## src/rtl/issue_select_if.sv

```systemverilog
// Issue-select bundle: allocation, readiness and FU-busy inputs plus grant/occupancy outputs.
// master = issue-queue side driving the selector, slave = the issue_select block.
interface issue_select_if #(
  parameter int ISSUE_NUM = 4,
  parameter int CIQ_DEPTH = 16,
  parameter int IDX_W     = 4,
  parameter int PORT_W    = 2
);
  logic                       flush;
  logic                       alloc_en;
  logic [IDX_W-1:0]           alloc_idx;
  logic [PORT_W-1:0]          alloc_port;
  logic [CIQ_DEPTH-1:0]       entry_rdy;
  logic [ISSUE_NUM-1:0]       fu_busy;
  logic [ISSUE_NUM-1:0]       arbit_grant;
  logic [ISSUE_NUM*IDX_W-1:0] grant_idx;
  logic [CIQ_DEPTH-1:0]       entry_valid;

  modport master (
    output flush, alloc_en, alloc_idx, alloc_port, entry_rdy, fu_busy,
    input  arbit_grant, grant_idx, entry_valid
  );

  modport slave (
    input  flush, alloc_en, alloc_idx, alloc_port, entry_rdy, fu_busy,
    output arbit_grant, grant_idx, entry_valid
  );
endinterface

```

## src/rtl/issue_select.sv

```systemverilog
// Per-port issue selector over a CIQ_DEPTH-entry queue with one-cycle registered grants.
// Define ISSUE_AGE_ORDER_EN for oldest-first (age matrix); otherwise lowest-index-first.
module issue_select #(
  parameter int ISSUE_NUM = 4,
  parameter int CIQ_DEPTH = 16,
  parameter int IDX_W     = 4,
  parameter int PORT_W    = 2
) (
  input logic          clk,
  input logic          rst,
  issue_select_if.slave bus
);
  logic [CIQ_DEPTH-1:0]       valid_q;
  logic [PORT_W-1:0]          port_q [CIQ_DEPTH];
`ifdef ISSUE_AGE_ORDER_EN
  // older_q[i][j] = 1 when entry i was allocated before entry j
  logic [CIQ_DEPTH-1:0]       older_q [CIQ_DEPTH];
  logic                       blocked;
`endif
  logic [CIQ_DEPTH-1:0]       elig_p0 [ISSUE_NUM];
  logic [ISSUE_NUM-1:0]       sel_vld_p0;
  logic [IDX_W-1:0]           sel_idx_p0 [ISSUE_NUM];
  logic [CIQ_DEPTH-1:0]       issued_p0;
  logic                       alloc_ok;
  logic [ISSUE_NUM-1:0]       grant_vld_p1;
  logic [ISSUE_NUM*IDX_W-1:0] grant_idx_p1;

  // ---- stage p0: eligibility and per-port selection from current state ----
  always_comb begin
    for (int p = 0; p < ISSUE_NUM; p++) begin
      for (int i = 0; i < CIQ_DEPTH; i++) begin
        elig_p0[p][i] = valid_q[i] & bus.entry_rdy[i] &
                        (port_q[i] == PORT_W'(p)) & ~bus.fu_busy[p];
      end
    end
  end

  always_comb begin
    issued_p0 = '0;
`ifdef ISSUE_AGE_ORDER_EN
    blocked = 1'b0;
`endif
    for (int p = 0; p < ISSUE_NUM; p++) begin
      sel_vld_p0[p] = 1'b0;
      sel_idx_p0[p] = '0;
`ifdef ISSUE_AGE_ORDER_EN
      for (int i = 0; i < CIQ_DEPTH; i++) begin
        blocked = 1'b0;
        for (int j = 0; j < CIQ_DEPTH; j++) begin
          if (elig_p0[p][j] && older_q[j][i]) blocked = 1'b1;
        end
        if (elig_p0[p][i] && !blocked) begin
          sel_vld_p0[p] = 1'b1;
          sel_idx_p0[p] = IDX_W'(i);
        end
      end
`else
      // Scan downwards so the lowest eligible index is the last one written
      for (int i = CIQ_DEPTH - 1; i >= 0; i--) begin
        if (elig_p0[p][i]) begin
          sel_vld_p0[p] = 1'b1;
          sel_idx_p0[p] = IDX_W'(i);
        end
      end
`endif
      if (sel_vld_p0[p]) issued_p0[sel_idx_p0[p]] = 1'b1;
    end
  end

  assign alloc_ok = bus.alloc_en & ~valid_q[bus.alloc_idx];

  // ---- stage p1: registered grants, occupancy and age update ----
  always_ff @(posedge clk) begin
    if (rst) begin
      valid_q      <= '0;
      grant_vld_p1 <= '0;
      grant_idx_p1 <= '0;
      for (int i = 0; i < CIQ_DEPTH; i++) begin
        port_q[i] <= '0;
`ifdef ISSUE_AGE_ORDER_EN
        older_q[i] <= '0;
`endif
      end
    end else if (bus.flush) begin
      valid_q      <= '0;
      grant_vld_p1 <= '0;
`ifdef ISSUE_AGE_ORDER_EN
      for (int i = 0; i < CIQ_DEPTH; i++) older_q[i] <= '0;
`endif
    end else begin
      valid_q      <= (valid_q & ~issued_p0) |
                      (alloc_ok ? (CIQ_DEPTH'(1) << bus.alloc_idx) : '0);
      grant_vld_p1 <= sel_vld_p0;
      for (int p = 0; p < ISSUE_NUM; p++) begin
        if (sel_vld_p0[p]) grant_idx_p1[p*IDX_W +: IDX_W] <= sel_idx_p0[p];
      end
      if (alloc_ok) begin
        port_q[bus.alloc_idx] <= bus.alloc_port;
`ifdef ISSUE_AGE_ORDER_EN
        older_q[bus.alloc_idx] <= '0;
        for (int k = 0; k < CIQ_DEPTH; k++) begin
          if (valid_q[k]) older_q[k][bus.alloc_idx] <= 1'b1;
        end
`endif
      end
    end
  end

  assign bus.arbit_grant = grant_vld_p1;
  assign bus.grant_idx   = grant_idx_p1;
  assign bus.entry_valid = valid_q;
endmodule
```

## src/flat_wrapper.sv

```systemverilog
// flat-port wrapper written by rule: the top's interface ports become plain ports
module issue_select_flat 
#(
  parameter int ISSUE_NUM = 4,
  parameter int CIQ_DEPTH = 16,
  parameter int IDX_W     = 4,
  parameter int PORT_W    = 2
)
  (clk, rst, bus_flush, bus_alloc_en, bus_alloc_idx, bus_alloc_port, bus_entry_rdy, bus_fu_busy, bus_arbit_grant, bus_grant_idx, bus_entry_valid);
  issue_select_if #(.ISSUE_NUM(ISSUE_NUM), .CIQ_DEPTH(CIQ_DEPTH), .IDX_W(IDX_W), .PORT_W(PORT_W)) bus_i ();
  input logic clk;
  input logic rst;
  input wire logic [$bits(bus_i.flush)-1:0] bus_flush;
  input wire logic [$bits(bus_i.alloc_en)-1:0] bus_alloc_en;
  input wire logic [$bits(bus_i.alloc_idx)-1:0] bus_alloc_idx;
  input wire logic [$bits(bus_i.alloc_port)-1:0] bus_alloc_port;
  input wire logic [$bits(bus_i.entry_rdy)-1:0] bus_entry_rdy;
  input wire logic [$bits(bus_i.fu_busy)-1:0] bus_fu_busy;
  output wire logic [$bits(bus_i.arbit_grant)-1:0] bus_arbit_grant;
  output wire logic [$bits(bus_i.grant_idx)-1:0] bus_grant_idx;
  output wire logic [$bits(bus_i.entry_valid)-1:0] bus_entry_valid;
  assign bus_i.flush = bus_flush;
  assign bus_i.alloc_en = bus_alloc_en;
  assign bus_i.alloc_idx = bus_alloc_idx;
  assign bus_i.alloc_port = bus_alloc_port;
  assign bus_i.entry_rdy = bus_entry_rdy;
  assign bus_i.fu_busy = bus_fu_busy;
  assign bus_arbit_grant = bus_i.arbit_grant;
  assign bus_grant_idx = bus_i.grant_idx;
  assign bus_entry_valid = bus_i.entry_valid;
  issue_select #(.ISSUE_NUM(ISSUE_NUM), .CIQ_DEPTH(CIQ_DEPTH), .IDX_W(IDX_W), .PORT_W(PORT_W)) u_core (.clk(clk), .rst(rst), .bus(bus_i));
endmodule
```

## config.mk

```make
export PLATFORM = asap7
export DESIGN_NAME = issue_select_flat
export DESIGN_NICKNAME = d
export VERILOG_FILES = /design/src/rtl/issue_select_if.sv /design/src/rtl/issue_select.sv /design/src/flat_wrapper.sv
export SDC_FILE = /design/constraint.sdc
export NUM_CORES = 1
export LEC_CHECK = 0
export ABC_AREA = 0
export BUFFER_PORTS_ARGS = -buffer_cell BUFx4_ASAP7_75t_R
export CAP_MARGIN = 40
export CORE_MARGIN = 1
export CORE_UTILIZATION = 40
export CORNER = TC
export DETAILED_ROUTE_END_ITERATION = 10
export PLACE_DENSITY = 0.6
export SETUP_SLACK_MARGIN = 5.0
export SYNTH_ARGS = -nofsm -noshare
export SYNTH_HDL_FRONTEND = slang
export SYNTH_SLANG_ARGS = --single-unit
```

## constraint.sdc

```tcl
# times in ps, capacitances in fF
create_clock -name clk -period 933 [get_ports clk]
set_input_delay 46.65 -clock clk [delete_from_list [all_inputs] [get_ports clk]]
set_output_delay 46.65 -clock clk [all_outputs]
set_load 2 [all_outputs]
```

## asap7_excerpts/config.mk

```make
# From asap7/config.mk (excerpt)
# A value set with ?= is a default, which the design's own settings replace.
export DONT_USE_CELLS          = *x1p*_ASAP7* *xp*_ASAP7*
export DONT_USE_CELLS          += SDF* ICG*
export PLACE_DENSITY ?= 0.60
export MIN_ROUTING_LAYER       ?= M2
export MIN_CLK_ROUTING_LAYER   ?= M4
export MAX_ROUTING_LAYER       ?= M7
```

## asap7_excerpts/tech.lef

```lef
# From asap7/lef/asap7_tech_1x_201209.lef (excerpt)
LAYER M2
  TYPE ROUTING ;
  DIRECTION HORIZONTAL ;
  WIDTH 0.018 ;
  PITCH 0.045 0.036 ;
END M2
LAYER M3
  TYPE ROUTING ;
  DIRECTION VERTICAL ;
  PITCH 0.036 ;
  WIDTH 0.018 ;
END M3
LAYER M4
  TYPE ROUTING ;
  DIRECTION HORIZONTAL ;
  PITCH 0.048 ;
  WIDTH 0.024 ;
END M4
LAYER M5
  TYPE ROUTING ;
  DIRECTION VERTICAL ;
  PITCH 0.048 ;
  WIDTH 0.024 ;
END M5
LAYER M6
  TYPE ROUTING ;
  DIRECTION HORIZONTAL ;
  PITCH 0.064 ;
  WIDTH 0.032 ;
END M6
LAYER M7
  TYPE ROUTING ;
  DIRECTION VERTICAL ;
  PITCH 0.064 ;
  WIDTH 0.032 ;
  TYPE ROUTING ;
  DIRECTION VERTICAL ;
END M7
# From asap7/lef/asap7sc7p5t_28_R_1x_220121a.lef (excerpt)
SITE asap7sc7p5t
  CLASS CORE ;
  SIZE 0.054 BY 0.270 ;
END asap7sc7p5t
```

## asap7_excerpts/setRC.tcl

```tcl
# From asap7/setRC.tcl (excerpt)
# Resistance in kohm and capacitance in fF, per um of wire. Final timing uses extracted values instead.
set_layer_rc -layer M2 -resistance 4.62311E-02 -capacitance 1.84542E-01
set_layer_rc -layer M3 -resistance 3.63251E-02 -capacitance 1.53955E-01
set_layer_rc -layer M4 -resistance 2.03083E-02 -capacitance 1.89434E-01
set_layer_rc -layer M5 -resistance 1.93005E-02 -capacitance 1.71593E-01
set_layer_rc -layer M6 -resistance 1.18619E-02 -capacitance 1.76146E-01
set_layer_rc -layer M7 -resistance 1.25311E-02 -capacitance 1.47030E-01
set_wire_rc -signal -resistance 3.23151E-02 -capacitance 1.73323E-01
set_wire_rc -clock -resistance 5.13971E-02 -capacitance 1.44549E-01
```

## asap7_excerpts/cells.lib

```liberty
/* Excerpt of the cell library that the flow read, with its values unchanged. It holds, for a
   selection of cell families, the type with the most total area after synthesis of run 1. Some
   cells of the worst setup path after layout of run 1 are included. Delay tables are given for some
   arcs of that path. Where several tables fit an arc's edges, the slowest sets its delay; tables
   that set no delay on this path are left out. All files have the units and conditions of the
   first. Other cells, attributes and tables are omitted. */
/* asap7/lib/NLDM/asap7sc7p5t_INVBUF_RVT_TT_nldm_220122.lib.gz */
library (asap7sc7p5t_INVBUF_RVT_TT_nldm_211120) {
  delay_model : table_lookup;
  capacitive_load_unit (1,ff);
  leakage_power_unit : "1pW";
  time_unit : "1ps";
  voltage_unit : "1V";
  nom_temperature : 25;
  nom_voltage : 0.7;
  operating_conditions (PVT_0P7V_25C) {
    process : 1;
    temperature : 25;
    voltage : 0.7;
  }
  cell (INVx1_ASAP7_75t_R) {
    area : 0.04374;
    leakage_power () {
      value : 51.1588;
    }
    pin (Y) {
      direction : output;
      function : "!A";
    }
    pin (A) {
      direction : input;
      capacitance : 0.619928;
      rise_capacitance : 0.619928;
      fall_capacitance : 0.619647;
    }
  }
}
/* asap7/lib/NLDM/asap7sc7p5t_OA_RVT_TT_nldm_211120.lib.gz */
library (asap7sc7p5t_OA_RVT_TT_nldm_211120) {
  lu_table_template (delay_template_7x7_x1) {
    variable_1 : input_net_transition;
    variable_2 : total_output_net_capacitance;
  }
  cell (OA21x2_ASAP7_75t_R) {
    area : 0.10206;
    pin (Y) {
      direction : output;
      function : "(A1 * B) + (A2 * B)";
      timing () {
        related_pin : "B";
        timing_sense : positive_unate;
        timing_type : combinational;
        when : "(A1 * !A2)";
        cell_rise (delay_template_7x7_x1) {
          index_1 ("5, 10, 20, 40, 80, 160, 320");
          index_2 ("1.44, 2.88, 5.76, 11.52, 23.04, 46.08, 92.16");
          values ( \
            "21.7928, 25.4705, 31.8497, 43.6419, 66.6094, 112.272, 203.448", \
            "22.9436, 26.6196, 33.0126, 44.8115, 67.7867, 113.45, 204.626", \
            "25.2324, 28.9025, 35.2839, 47.0827, 70.0692, 115.737, 206.917", \
            "29.2952, 33.0099, 39.4472, 51.2875, 74.2873, 119.955, 211.137", \
            "35.3927, 39.2085, 45.718, 57.6294, 80.7269, 126.425, 217.599", \
            "43.9124, 47.909, 54.5765, 66.5786, 89.7647, 135.739, 226.766", \
            "55.1543, 59.5648, 66.5564, 78.8002, 101.9, 147.681, 239.123" \
          );
        }
      }
    }
    pin (A1) {
      direction : input;
      capacitance : 0.554684;
      rise_capacitance : 0.547145;
      fall_capacitance : 0.554684;
    }
    pin (A2) {
      direction : input;
      capacitance : 0.584891;
      rise_capacitance : 0.583924;
      fall_capacitance : 0.584891;
    }
    pin (B) {
      direction : input;
      capacitance : 0.572654;
      rise_capacitance : 0.572654;
      fall_capacitance : 0.565111;
    }
  }
}
/* asap7/lib/NLDM/asap7sc7p5t_SEQ_RVT_TT_nldm_220123.lib */
library (asap7sc7p5t_SEQ_RVT_TT_nldm_220123) {
  lu_table_template (delay_template_7x7) {
    variable_1 : input_net_transition;
    variable_2 : total_output_net_capacitance;
  }
  cell (DFFHQNx1_ASAP7_75t_R) {
    area : 0.2916;
    leakage_power () {
      value : 229.737;
    }
    pin (QN) {
      direction : output;
      function : "IQN";
      timing () {
        related_pin : "CLK";
        timing_sense : non_unate;
        timing_type : rising_edge;
        cell_rise (delay_template_7x7) {
          index_1 ("5, 10, 20, 40, 80, 160, 320");
          index_2 ("0.72, 1.44, 2.88, 5.76, 11.52, 23.04, 46.08");
          values ( \
            "46.8856, 51.7585, 59.6949, 73.0025, 96.6372, 142.289, 233.065", \
            "48.6113, 53.4897, 61.4278, 74.7336, 98.3684, 144.016, 234.801", \
            "51.8696, 56.7494, 64.6866, 77.9935, 101.628, 147.28, 238.056", \
            "57.2704, 62.1524, 70.0953, 83.3979, 107.046, 152.682, 243.462", \
            "64.7174, 69.5804, 77.5282, 90.8352, 114.478, 160.117, 250.894", \
            "74.8327, 79.7006, 87.6505, 100.964, 124.6, 170.263, 261.046", \
            "88.0252, 92.9301, 100.866, 114.184, 137.832, 183.475, 274.383" \
          );
        }
      }
    }
    pin (CLK) {
      direction : input;
      capacitance : 0.474736;
      rise_capacitance : 0.474467;
      fall_capacitance : 0.474736;
    }
    pin (D) {
      direction : input;
      capacitance : 0.558822;
      rise_capacitance : 0.558822;
      fall_capacitance : 0.555706;
    }
    ff (IQN,IQNN) {
      clocked_on : "CLK";
      next_state : "!D";
    }
  }
}
/* asap7/lib/NLDM/asap7sc7p5t_SIMPLE_RVT_TT_nldm_211120.lib.gz */
library (asap7sc7p5t_SIMPLE_RVT_TT_nldm_211120) {
  cell (OR5x1_ASAP7_75t_R) {
    area : 0.11664;
    leakage_power () {
      value : 76.8221;
    }
    pin (Y) {
      direction : output;
      function : "(A) + (B) + (C) + (D) + (E)";
    }
    pin (A) {
      direction : input;
      capacitance : 0.516661;
      rise_capacitance : 0.516661;
      fall_capacitance : 0.515297;
    }
    pin (B) {
      direction : input;
      capacitance : 0.469667;
      rise_capacitance : 0.458156;
      fall_capacitance : 0.469667;
    }
    pin (C) {
      direction : input;
      capacitance : 0.468006;
      rise_capacitance : 0.456165;
      fall_capacitance : 0.468006;
    }
    pin (D) {
      direction : input;
      capacitance : 0.468636;
      rise_capacitance : 0.457041;
      fall_capacitance : 0.468636;
    }
    pin (E) {
      direction : input;
      capacitance : 0.505944;
      rise_capacitance : 0.493509;
      fall_capacitance : 0.505944;
    }
  }
}
```

---- Cells and area after synthesis of run 1, for the excerpt's cell types ----
instances and area
  library cell                   number  area of all instances (um^2)
  DFFHQNx1                       68      19.829
  OR5x1                          53      6.182
  INVx1                          124     5.424
  OA21x2                         36      3.674
  types not in the excerpt (32)  414     43.157
  total                          695     78.265

---- Worst setup path after layout of run 1, arc by arc ----
Loads are pin plus wire capacitance. Wire resistance can move a delay away from a plain table lookup.
launch
  kind .................................... register -> register
  launch clock arrival .................... 63.7 ps
arc by arc
  library cell  timing arc  edges         wire delay to the input (ps)  input slew (ps)  load (fF)  cell delay (ps)
  DFFHQNx1      CLK -> QN   rise -> rise  0.0                           21.7             3.79       69.0
  INVx1         A -> Y      rise -> fall  0.8                           46.2             5.11       33.9
  OA211x2       A1 -> Y     fall -> fall  1.0                           45.3             0.64       39.1
  OA211x2       A1 -> Y     fall -> fall  0.1                           12.7             0.76       31.7
  OR3x1         B -> Y      fall -> fall  0.1                           13.0             2.56       37.4
  OR4x1         D -> Y      fall -> fall  0.2                           24.8             4.05       55.3
  OR4x2         D -> Y      fall -> fall  0.4                           38.3             6.51       64.2
  OAI21x1       B -> Y      fall -> rise  1.9                           37.8             0.69       12.9
  OA21x2        B -> Y      rise -> rise  0.1                           27.4             0.67       24.8
at the end point
  data arrival time ....................... 436.5 ps
  data required time ...................... 985.7 ps
  setup slack ............................. 549.2 ps

==> run summary, run 1 <==
The flow ran to the end, and the final reports show no timing, DRC or antenna violations. The final hold violation count was 0. TritonCTS built the clock tree. The hold buffer count at CTS is 0. Across every metal layer, demand over resource in global routing totals 10.8%. The initial utilization of the core area, before any placement, comes to 40.8%. The total area inside the core boundary comes to 192 sq um. The type of destination of the critical path is a register. Compared with the post-synthesis result, the final layout area differs by 11.6%.

The tightest min-delay check is of the in2reg type. The total negative setup slack came out at 0 ps. The setup fix buffers added after clock tree synthesis came out at 0. The clock latency at the later pin of the worst-skew pair is 65 ps. The detailed-routing wirelength on M2 came out at 898 um. The die outline width came out at 16.0 um. At the worst endpoint, the arrival time is 436 ps.

After clock tree synthesis, the clock-pin slew on the worst setup and hold paths is 23 ps. The total of warnings raised by yosys is 1. The critical path goes through INVx1, OA211x2, OA211x2, OR3x1, OR4x1, OR4x2, OAI21x1, OA21x2. The post-cts sizing count is 0. The kind of start point of the critical path is a register. The cell count after synthesis is 695. The per-instance average area after synthesis is 0.113 sq um. The detailed-routed wire length on M4 is 256 um. The utilization of the core after routing came out at 45.5%. By instance count, the cell type seen most on the critical path is OA211x2.

The worst setup skew after layout came out at 4.68 ps. The largest individual stage delay along the critical path comes from the cell DFFHQNx1. The worst slew slack as a fraction of its limit is 32.6%. The die covers approximately 260 sq um. Across the VDD grid, the largest voltage drop is 0.000590 V. The die height came out at 16.0 um. The number of nets still failing antenna checks after routing is 0. The number of nets in the synthesized netlist is 725. At the pin with the least slew margin, the transition time is 216 ps. The first global-routing pass estimated between 3 and 4 mm of wire.

The routed length per placed instance is 2.75 um. The residual DRC count is 0. The aggregate global routing overflow is 0. No sink is reached through more buffers than the 2 on the longest clock path. Before antenna repair, the detailed router went through 4 iterations. The via count of the first global-routing pass is 6171. The critical path in this run is classified as reg2reg. The number of clock buffers added by TritonCTS is 9. The net count of the finished layout came out at between 700 and 800. The pin count of the biggest net entering global routing is 32.

The routed via count divided by cell count is 8.41. The length of routed M3 wiring came out at 1.12 mm. In this run the cell area of the synthesized design comes to 78.3 sq um. The via count came out at between 7000 and 8000. The fmax came out at 2610 MHz.

The highest net fanout along the worst path is 6. In this run the tool buffered the top-level ports with 65 buffer cells. The required time of the worst setup path is approximately 990 ps. Summing all flip-flop and latch instances after layout gives 19.8 sq um. The total count of max-transition violations in the final report is 0. The number of rows created at floorplan is just over 50. After synthesis the netlist holds a flip-flop and latch count of about 70. The routability congestion estimate came out at 0.618. The worst path uses 41.1% of the clock period. The cell sitting at the root of the clock tree is a BUFx4. The top-level I/O count is between 60 and 70. The number of DRC markers in iteration 0 is 165. The antenna diode instance count is 0. The number of different library cells used by synthesis comes to 36.

Setup repair after global routing left no endpoint under its margin. The power per unit of standard cell area came out at roughly 1900 nW/um^2. The number of max-cap violations is 0. The tree built by TritonCTS fans out to 68 sinks. The share of synthesized area occupied by flip-flops and latches came out at about a quarter. The area occupied by multi-input gates came out at 50.7 sq um. Summed over all cells, the static leakage comes to 94.3 nW. Setup violations remaining at the end of the flow were counted as 0. The total number of H-tree levels is 3. The wire length after detailed routing came out at 2.35 mm. The post-layout minimum cycle time came out at 384 ps. The largest stage delay on the critical path came out at a little under 70 ps.

The wire-length estimate of the detail-placed layout is 1.91 mm. The number of inserted filler cells in the final layout came out at 1036. Of the cells placed in the final design, the portion with a size suffix greater than 1 is 28.7%.
==> worst max-delay path, delay by kind of cell (launching register included) <==
kind            cells  cell delay [ps]
buf+inv             1               34
flops               1               69
compound gates      4              108
simple gates        3              157
==> worst paths after layout <==
kind	slack (ps)	endpoint	from	cells past startpoint
max reg2reg	549	u_core.port_q[3][1]$_SDFFCE_PN0P_	u_core.bus.entry_valid[8]$_SDFF_PP0_	8
min	27	u_core.port_q[5][1]$_SDFFCE_PN0P_	bus_alloc_port[1]	2
max	549	u_core.port_q[3][1]$_SDFFCE_PN0P_	u_core.bus.entry_valid[8]$_SDFF_PP0_	8
min reg2reg	59	u_core.bus.grant_idx[2]$_SDFFE_PP0P_	u_core.bus.grant_idx[2]$_SDFFE_PP0P_	1
==> cells in the final DEF, fill, tap and decap left out, types with 3 or more instances in the layout <==
cell / synthesis / layout
OR4x1: 12 / 12
AND3x1: 35 / 35
AO31x2: 6 / 6
DFFHQNx1: 68 / 68
AOI22x1: 5 / 5
OR2x2: 22 / 22
AOI21x1: 6 / 6
NAND2x1: 47 / 47
INVx1: 124 / 124
AND5x1: 28 / 28
NOR2x1: 24 / 24
AND4x1: 12 / 12
AO221x1: 13 / 13
OR5x1: 53 / 53
OA21x2: 36 / 36
NAND3x1: 6 / 6
OR3x1: 23 / 23
AND2x2: 39 / 39
OAI21x1: 29 / 29
AO32x1: 4 / 4
AO22x1: 3 / 3
OA211x2: 23 / 23
BUFx4: 0 / 74
AO21x1: 35 / 35
AOI211x1: 6 / 6
==> state kept, by name, summed over array words and instances (netlist names) <==
name,flops
u_core.bus.arbit_grant,4
u_core.bus.entry_valid,16
u_core.bus.grant_idx,16
u_core.port_q,32
==> power by group <==
group          internal, mW  switching [mW]
clock                0.0322          0.0311
combinational       0.00582          0.0104
sequential           0.0866        0.000848
total                 0.125          0.0424
==> stage by stage <==
stage	cells	instance area (sq um)	hold slack [ps]	worst slack [ps]	power [mW]
3_5_place_dp	839	85.6	58.9	551	0.107
6_report	854	87.3	26.5	549	0.167
5_1_grt	854	87.3	24.0	545	0.171
3_3_place_gp	839	85.6	58.6	555	0.107
4_1_cts	854	87.3	25.2	556	0.167
2_1_floorplan	695	78.3	54.8	586	0.102
==> synthesized netlist by cell type, drive strengths merged <==
library cell / n / area [sq um]
OR2: 24 / 2.16
OR3: 23 / 2.01
OA221: 2 / 0.467
AO31: 6 / 1.40
AND2: 39 / 3.41
AO21: 35 / 3.06
AOI22: 5 / 0.729
AOI221: 1 / 0.204
DFFHQN: 68 / 19.8
NAND3: 6 / 0.962
OA211: 23 / 2.68
OR5: 53 / 6.18
AO221: 13 / 1.90
NOR3: 1 / 0.160
AO32: 4 / 0.467
OAI21: 29 / 3.38
AOI21: 6 / 0.700
AO22: 3 / 0.394
NOR2: 24 / 2.10
NAND2: 47 / 4.11
OA22: 2 / 0.292
BUF: 23 / 2.25
AND3: 35 / 3.06
AOI211: 6 / 1.05
OA21: 36 / 3.67
INV: 126 / 5.54
AND4: 12 / 1.22
OR4: 14 / 1.46
AND5: 28 / 3.27
OAI22: 1 / 0.146
==> logic make-up (layout without fill, tap and decap cells) <==
logic type             after synthesis  in the layout  share of synthesized area [%]
buffers and inverters              149            206                           9.95
and+or+nand+nor                    306            306                           38.5
DFF                                 68             68                           25.3
AOI/OAI and AO/OA                  172            172                           26.2
==> per-layer routing <==
layer	vias up	share of wire, %	GRT usage (%)
M1	2662	-	-
M2	3815	38	25.1
M3	619	47	21.4
M4	85	11	2.63
M5	0	3.4	3.14
M6	0	0	0
M7	-	0	0
==> layout make-up <==
type,count,share of cell area [%]
Sequential cell,68,22.7
Inverter,126,6.34
Timing Repair Buffer,65,7.60
Multi-Input combinational cell,478,58.0
Clock buffer,15,1.95
Tap cell,102,3.41
No activity file was read; power rests on OpenSTA's default activity.
==> run 2: changes to the inputs <==
--- a/config.mk
+++ b/config.mk
@@ -12,7 +12,7 @@
 export CORE_UTILIZATION = 40
 export CORNER = TC
 export DETAILED_ROUTE_END_ITERATION = 10
-export PLACE_DENSITY = 0.6
+export PLACE_DENSITY = 0.62
 export SETUP_SLACK_MARGIN = 5.0
 export SYNTH_ARGS = -nofsm -noshare
 export SYNTH_HDL_FRONTEND = slang
==> constraint.sdc (replaced) <==
# times in ps, capacitances in fF
create_clock -name clk -period 350 [get_ports clk]
set_input_delay 17.5 -clock clk [delete_from_list [all_inputs] [get_ports clk]]
set_output_delay 17.5 -clock clk [all_outputs]
set_load 2 [all_outputs]
==> run 2 against run 1 <==
Effect of this change:
- the flow now finishes with violations (negative setup slack)
- worst setup slack worse by 550 ps
- clock-buffer cell count down 2
- maximum frequency up 9.0%
- die area unchanged
- worst hold slack worse by 19 ps
- sequential cell count unchanged
- clock power rose to 3.4 times the previous value
- wire length up 7.3%
- critical endpoint is now u_core.bus.entry_valid[5]$_SDFF_PP0_
- via count up 7.7%
- largest cell class unchanged
- non-clock buffer count up 88
- sequential power rose to 2.7 times the previous value
==> run summary, run 2 (synthesis gave the netlist of run 1 again) <==
The pre-CTS worst setup slack came out at -0.418 ps (-551 ps). The clock latency at the later pin of the worst-skew pair is 67 ps (about the same). Setup repair after global routing could not meet its margin everywhere. The required time of the worst setup path was 413 ps (-573 ps). The global-route wire length before repair is 3.66 mm (+6.0%). The total number of H-tree levels was 3 (unchanged). The checks that failed: negative setup slack. The share of cells above drive strength 1 is 39.0% (+10 points).

The count of input and output buffers came out at 65 (unchanged). The top-level I/O count came out at 66 (unchanged). The critical path in this run is classified as reg2reg. The highest net fanout along the worst path came out at 5 (-1). Ranked by flip-flop count, first place goes to u_core.port_q.

The TritonCTS buffer count is 9 (unchanged). The antenna diode instance count was 0 (unchanged). The worst-case register-to-register setup slack came out at -2 ps (-551 ps).

The min-delay analysis places its worst path in the category in2reg. The path with the worst hold slack has its endpoint at u_core.bus.grant_idx[7]$_SDFFE_PP0P_. The initial cell density of the core is 40.8% (unchanged). The final hold violation count is 0 (unchanged).

The HPWL reported at the end of detailed placement is 2.03 mm (+6.1%). In the layout the commonest cells are INVx1 (116), BUFx3 (78), BUFx4 (74), DFFHQNx1 (66), OR5x1 (53). The placeable core region is 192 sq um (unchanged). The static leakage came out at 115 nW (+22%).

Clock tree synthesis selected as its root buffer the cell BUFx4. The worst hold slack after final layout came out at 7.72 ps (-18.8 ps). The critical path data arrival time came to 415 ps (-22 ps).

The clock net sink count came out at 68 (unchanged). The critical path goes through BUFx3, OR5x1, OA211x2, OA21x2, OR3x2, AO21x2, OA221x2, AO31x2. The routed via count divided by cell count came out at 8.20 (-2.5%).

The number of nets still failing antenna checks after routing came out at 0 (unchanged). The type of destination of the critical path is a register. The worst min-delay path startpoint is bus_flush. The via count of the first global-routing pass came out at 6541 (+6.0%). The area of the die is 256 sq um (unchanged). The slew at the pin closest to its max-slew limit is 136 ps (-79.2 ps). The worst register-to-register path ends at u_core.bus.entry_valid[5]$_SDFF_PP0_. In this run the critical register-to-register path is launched from u_core.bus.entry_valid[11]$_SDFF_PP0_.

The area added between synthesis and finish came out at 23.8%. The post-placement cell count came out at 911 (+8.6%). The die height is 16.0 um (unchanged).

The worst slew slack as a fraction of its limit is 57.4% (+25 points). The final non-filler cell total was 943 (+10%). The number of rows created at floorplan was 51 (unchanged). The post-layout minimum cycle time came to 352 ps (-31.7 ps). The total routing resource utilization after global routing is 11.5% (+0.78 points). The number of search-and-repair iterations in the first detailed-routing pass is 4 (unchanged).

The fmax is 2840 MHz (+9.0%). The worst hold path stage count is 2 (unchanged). The buffers plus inverters on the worst setup path came out at 1 (unchanged). The worst setup skew after layout is 4.54 ps (-0.135 ps). Broken down by cell family, the worst path's largest delay share belongs to compound AO/OA/AOI/OAI gates.

The via count came out at 7733 (+7.7%). The logic depth of the worst register-to-register path came out at 8 (unchanged). The routability congestion estimate is 0.639 (+3.3%). The power per unit of standard cell area is 5170 nW/um^2 (+170%).

The routed length per placed instance is 2.68 um (-2.8%). The total count of max-transition violations in the final report came to 0 (unchanged). The wire length after detailed routing came out at 2.52 mm (+7.3%). The net count of the finished layout is 866 (+11%). The largest stage delay on the critical path is 58 ps (-11 ps).

The residual DRC count came out at 0 (unchanged). The number of DRC markers in iteration 0 is 184 (+12%). The kind of start point of the critical path is a register. The aggregate global routing overflow is 0 (unchanged). The setup-violating endpoint count in the final report is 4 (+4). The flip-flop count of the largest register after layout came out at 32 (unchanged). The deepest clock path buffer count is 2 (unchanged).

On the critical path, the stage with the largest delay is an instance of OR5x1. The number of max-cap violations was 0 (unchanged). The pin count of the biggest net entering global routing came out at 31 (-3.1%). The leading cell type in the layout, fill and taps excluded is INVx1.

The fraction of the cycle the final worst path needs is 101% (+59 points). TritonCTS built the clock tree. The clock-pin slew on the worst setup and hold paths is 25 ps (+2 ps).

The maximum resistive drop on vdd is 0.00178 V (+200%). The utilization of the core after routing is 50.5% (+5.0 points). The run finished, with violations left. The die outline width is 16.0 um (unchanged). The minimum setup slack in the final design came to -2.09 ps (-551 ps). The total power of the final layout was 0.501 mW (+200%).
==> run 2: repair_timing <==
action,4_1_cts,5_1_grt
setup endpoints to repair,14,44
resized for setup,3,25
pin swaps,6,7
hold buffers,5,0
hold endpoints to repair,28,0
setup buffers,2,9
==> run 2: layout make-up <==
| class | instances | area [sq um] |
|---|---|---|
| Fill cell | 993 | 95.0 |
| Sequential cell | 68 | 19.9 |
| Inverter | 126 | 5.67 |
| Clock buffer | 13 | 2.07 |
| Timing Repair Buffer | 153 | 14.6 |
| Clock inverter | 3 | 0.248 |
| Multi-Input combinational cell | 478 | 51.5 |
| Tap cell | 102 | 2.97 |
==> run 2: how the worst max path moves through the flow <==
| stage | slack [ps] | to | from | cells after the start |
|---|---|---|---|---|
| after floorplan | 6 | u_core.port_q[0][0]$_SDFFCE_PN0P_ | u_core.bus.entry_valid[10]$_SDFF_PP0_ | 8 |
| after global placement | -1 | u_core.bus.entry_valid[14]$_SDFF_PP0_ | u_core.bus.entry_valid[11]$_SDFF_PP0_ | 8 |
| after detailed placement | -0.4 | u_core.bus.entry_valid[2]$_SDFF_PP0_ | u_core.bus.entry_valid[11]$_SDFF_PP0_ | 8 |
| after CTS | 2 | u_core.bus.entry_valid[5]$_SDFF_PP0_ | u_core.bus.entry_valid[11]$_SDFF_PP0_ | 8 |
| after global routing | -4 | u_core.port_q[5][1]$_SDFFCE_PN0P_ | u_core.bus.entry_valid[11]$_SDFF_PP0_ | 11 |
| final | -2 | u_core.bus.entry_valid[5]$_SDFF_PP0_ | u_core.bus.entry_valid[11]$_SDFF_PP0_ | 8 |
==> run 2: routing by layer <==
layer  up-vias  wire [um]  track usage [%]
M7           -          0                0
M6           0          0                0
M5           2        104             3.75
M4         106        352             3.51
M3         745       1170             22.5
M2        4041        897             26.5
M1        2839          -                -
==> run 2: where the power goes <==
part / leakage [nW] / internal (mW) / total, mW / switching, mW
sequential: 15.0 / 0.231 / 0.232 / 0.00162
clock: 3.16 / 0.122 / 0.217 / 0.0953
combinational: 96.9 / 0.0206 / 0.0515 / 0.0308
==> run 2: stage by stage <==
stage / setup TNS, ps / area, sq um
floorplan: 0 / 78.3
global placement: -2.06 / 92.2
detailed placement: -0.418 / 92.2
CTS: 0 / 95.1
global route: -42.6 / 96.9
finish: -4.26 / 96.9
==> run 3: changes to the inputs <==
--- a/config.mk
+++ b/config.mk
@@ -11,6 +11,7 @@
 export CORE_MARGIN = 1
 export CORE_UTILIZATION = 40
 export CORNER = TC
+export CTS_BUF_LIST = BUFx2_ASAP7_75t_R
 export DETAILED_ROUTE_END_ITERATION = 10
 export PLACE_DENSITY = 0.62
 export SETUP_SLACK_MARGIN = 5.0
==> run 3 against run 2 <==
Effect of this change:
- the run still ends with negative setup slack unresolved
- critical path depth stayed put
- core utilization is 0.11 points lower
- combinational power is 2% higher
- cell area is 0.21% lower
- clock power is 40% lower
- wire length is 0.16% higher
- die area stayed put
- global-route usage hardly changed
- sequential cell count stayed put
- non-clock buffer count is 4 higher
- sequential share of layout area hardly changed
==> run summary, run 3 (synthesis gave the netlist of run 1 again) <==
The final hold violation count is 0 (unchanged). The number of search-and-repair iterations in the first detailed-routing pass came out at 4 (unchanged). The flip-flop count of the largest register after layout is 32 (unchanged). The largest stage delay on the critical path is 67 ps (+9 ps). Grouping stages by cell kind, the critical path spends the most delay in compound AO/OA/AOI/OAI gates.

The maximum resistive drop on vdd is 0.00123 V (-31%). u_core.port_q holds more flip-flops than any other register. The utilization of the core after routing came out at 50.4% (-0.11 points). The worst slew slack as a fraction of its limit is 59.5% (+2.1 points). The total count of max-transition violations in the final report came out at 0 (unchanged). The share of cells above drive strength 1 is 39.9% (+0.88 points). The type of the most critical hold path is in2reg. The routed via count divided by cell count is 8.10 (-1.2%). The clock power share is 31.5% (-12 points). Walking the worst path, the cells encountered are INVx1, OR5x1, OA211x2, OA21x2, OR3x1, AO21x2, OA221x2, AO31x2.

The worst setup skew after layout is 6.97 ps (+2.43 ps). The worst hold path begins at bus_alloc_port[0]. The die outline width is 16.0 um (unchanged).

The critical path in this run is classified as reg2reg. The via count of the first global-routing pass was 6579 (+0.58%). The clock net sink count came out at 68 (unchanged). The number of max-cap violations is 0 (unchanged). The type of destination of the critical path is a register. The post-layout minimum cycle time is 355 ps (+2.80 ps). The number of rows created at floorplan was 51 (unchanged). The share of total power consumed by net switching came to 30.7% (+5.2 points). The wire length after detailed routing is 2.53 mm (+0.16%). The area added between synthesis and finish came out at 23.5%. The slowest stage of the critical path belongs to the cell DFFHQNx1. The top-level I/O count came out at 66 (unchanged). The internal power summed over all cells came out at 0.287 mW (-23%). The setup-violating endpoint count in the final report is 5 (+1). The global-route wire length before repair is 3.67 mm (+0.44%). The placeable core region came out at 192 sq um (unchanged). The fraction of the cycle the final worst path needs came out at 101% (+0.80 points). The routed length per placed instance was 2.67 um (-0.26%). The HPWL reported at the end of detailed placement is 2.03 mm (unchanged). The total number of H-tree levels came out at 3 (unchanged).

The startpoint of the most critical register-to-register path is u_core.port_q[11][1]$_SDFFCE_PN0P_. The count of input and output buffers is 65 (unchanged). In the layout the commonest cells are INVx1 (114), BUFx3 (81), DFFHQNx1 (66), BUFx4 (65), OR5x1 (53).

The aggregate global routing overflow came to 0 (unchanged). The clock-pin slew on the worst setup and hold paths came to 39 ps (+14 ps). The post-placement cell count came out at 911 (unchanged). The pin count of the biggest net entering global routing is 31 (unchanged).

The critical path data arrival time is 423 ps (+9 ps). The worst setup path startpoint is u_core.port_q[11][1]$_SDFFCE_PN0P_. The die height is 16.0 um (unchanged). The total negative setup slack is -8.98 ps (-4.72 ps). The final non-filler cell total came to 947 (+0.42%). The highest net fanout along the worst path came out at 5 (unchanged).

The antenna diode instance count is 0 (unchanged). The initial cell density of the core is 40.8% (unchanged). The routability congestion estimate is 0.639 (unchanged). The net count of the finished layout is 870 (+0.46%). The clock latency at the later pin of the worst-skew pair is 71 ps (+4 ps).

The number of inserted filler cells in the final layout is 991 (-0.20%). The area of the die is 256 sq um (unchanged). The combinational fraction of design power came to 12.7% (+2.4 points). The checks that failed: negative setup slack.

The flow ran to the end, but the final reports show violations. In this run the clock root is driven by a BUFx2. The deepest clock path buffer count came out at 2 (unchanged).

The buffers plus inverters on the worst setup path came out at 1 (unchanged). The residual DRC count is 0 (unchanged). The kind of start point of the critical path is a register. The library cell used most frequently in the layout, excluding fill and tap cells, is INVx1. The static leakage came out at 115 nW (-0.22%). The number of nets still failing antenna checks after routing is 0 (unchanged).

The minimum setup slack in the final design is -4.88 ps (-2.80 ps). The required time of the worst setup path came out at 419 ps (+6 ps). The number of DRC markers in iteration 0 came out at 200 (+8.7%).

The total routing resource utilization after global routing is 11.6% (+0.035 points). The via count was 7674 (-0.76%). The TritonCTS clock tree is done. The power per unit of standard cell area is 4290 nW/um^2 (-17%).

The proportion of power drawn by flip-flops and latches came out at 55.8% (+9.4 points). The fmax came out at 2820 MHz (-0.79%). The switching power total came to 0.128 mW (-0.15%). The TritonCTS buffer count is 9 (unchanged).

Setup repair after global routing could not meet its margin everywhere. The slew at the pin closest to its max-slew limit came to 130 ps (-6.66 ps).
run 3: cell types whose count changed in the layout (fill, tap and decap cells not counted), moves of 2 or more:
cell	previous run	this run
AND2x2	39	36
AND2x4	0	3
AND3x2	3	5
BUFx2	6	17
BUFx24	2	0
BUFx3	78	81
BUFx4	74	65
INVx1	116	114
INVx2	9	11
INVx4	0	3
OR2x2	19	16
OR2x6	4	7
run 3: path summary, 6_finish.rpt:
kind,slack (ps),cells past startpoint,endpoint
worst max register to register,-5,8,u_core.bus.entry_valid[5]$_SDFF_PP0_
worst min register to register,59,1,u_core.bus.grant_idx[2]$_SDFFE_PP0P_
worst max-delay path,-5,8,u_core.bus.entry_valid[5]$_SDFF_PP0_
worst min-delay path,8,3,u_core.port_q[5][0]$_SDFFCE_PN0P_
run 3: final cells by class:
type | instances | area, sq um | area share (%)
Clock buffer | 10 | 0.729 | 0.754
Inverter | 126 | 5.73 | 5.93
Sequential cell | 68 | 19.9 | 20.5
Clock inverter | 6 | 0.481 | 0.498
Multi-Input combinational cell | 478 | 52.1 | 53.9
Tap cell | 102 | 2.97 | 3.08
Timing Repair Buffer | 157 | 14.8 | 15.3
run 3: tightest hold or removal path: cells and delay by family:
kind / cells / cell delay [ps]
AOI/OAI and AO/OA: 1 / 28
buffers and inverters: 2 / 50
run 3: metal layers:
layer  GRT usage (%)  wire, um  vias to the layer above
M4              3.64       347                      104
M3              22.2      1170                      697
M7                 0         0                        -
M1                 -         -                     2847
M2              26.6       900                     4026
M6                 0         0                        0
M5              4.14       115                        0
run 3: metrics by stage:
step	hold WS, ps	setup WS (ps)	cell area, sq um	power [mW]
final	7.93	-4.88	96.7	0.415
after global routing	0.475	-7.95	96.7	0.427
after CTS	0.286	0.794	94.3	0.414
after detailed placement	59.6	-0.418	92.2	0.292
after global placement	58.6	-1.22	92.2	0.291
after floorplan	25.7	5.65	78.3	0.271
run 3: what timing repair did:
action                                  in CTS  in global routing
gates cloned                                 0                  0
pin swaps                                   12                 14
endpoints found under the setup margin      22                 48
hold buffers                                 5                  2
setup buffers                                2                 11
hold endpoints to repair                    38                  1
gates resized for setup                     14                 26
run 3: power groups by stage:
stage | Combinational, mW | Clock, mW | Sequential, mW
CTS | 0.0504 | 0.132 | 0.232
global placement | 0.0489 | 0 | 0.242
floorplan | 0.0284 | 0 | 0.243
detailed placement | 0.0491 | 0 | 0.242
global route | 0.0543 | 0.141 | 0.232
finish | 0.0527 | 0.131 | 0.232
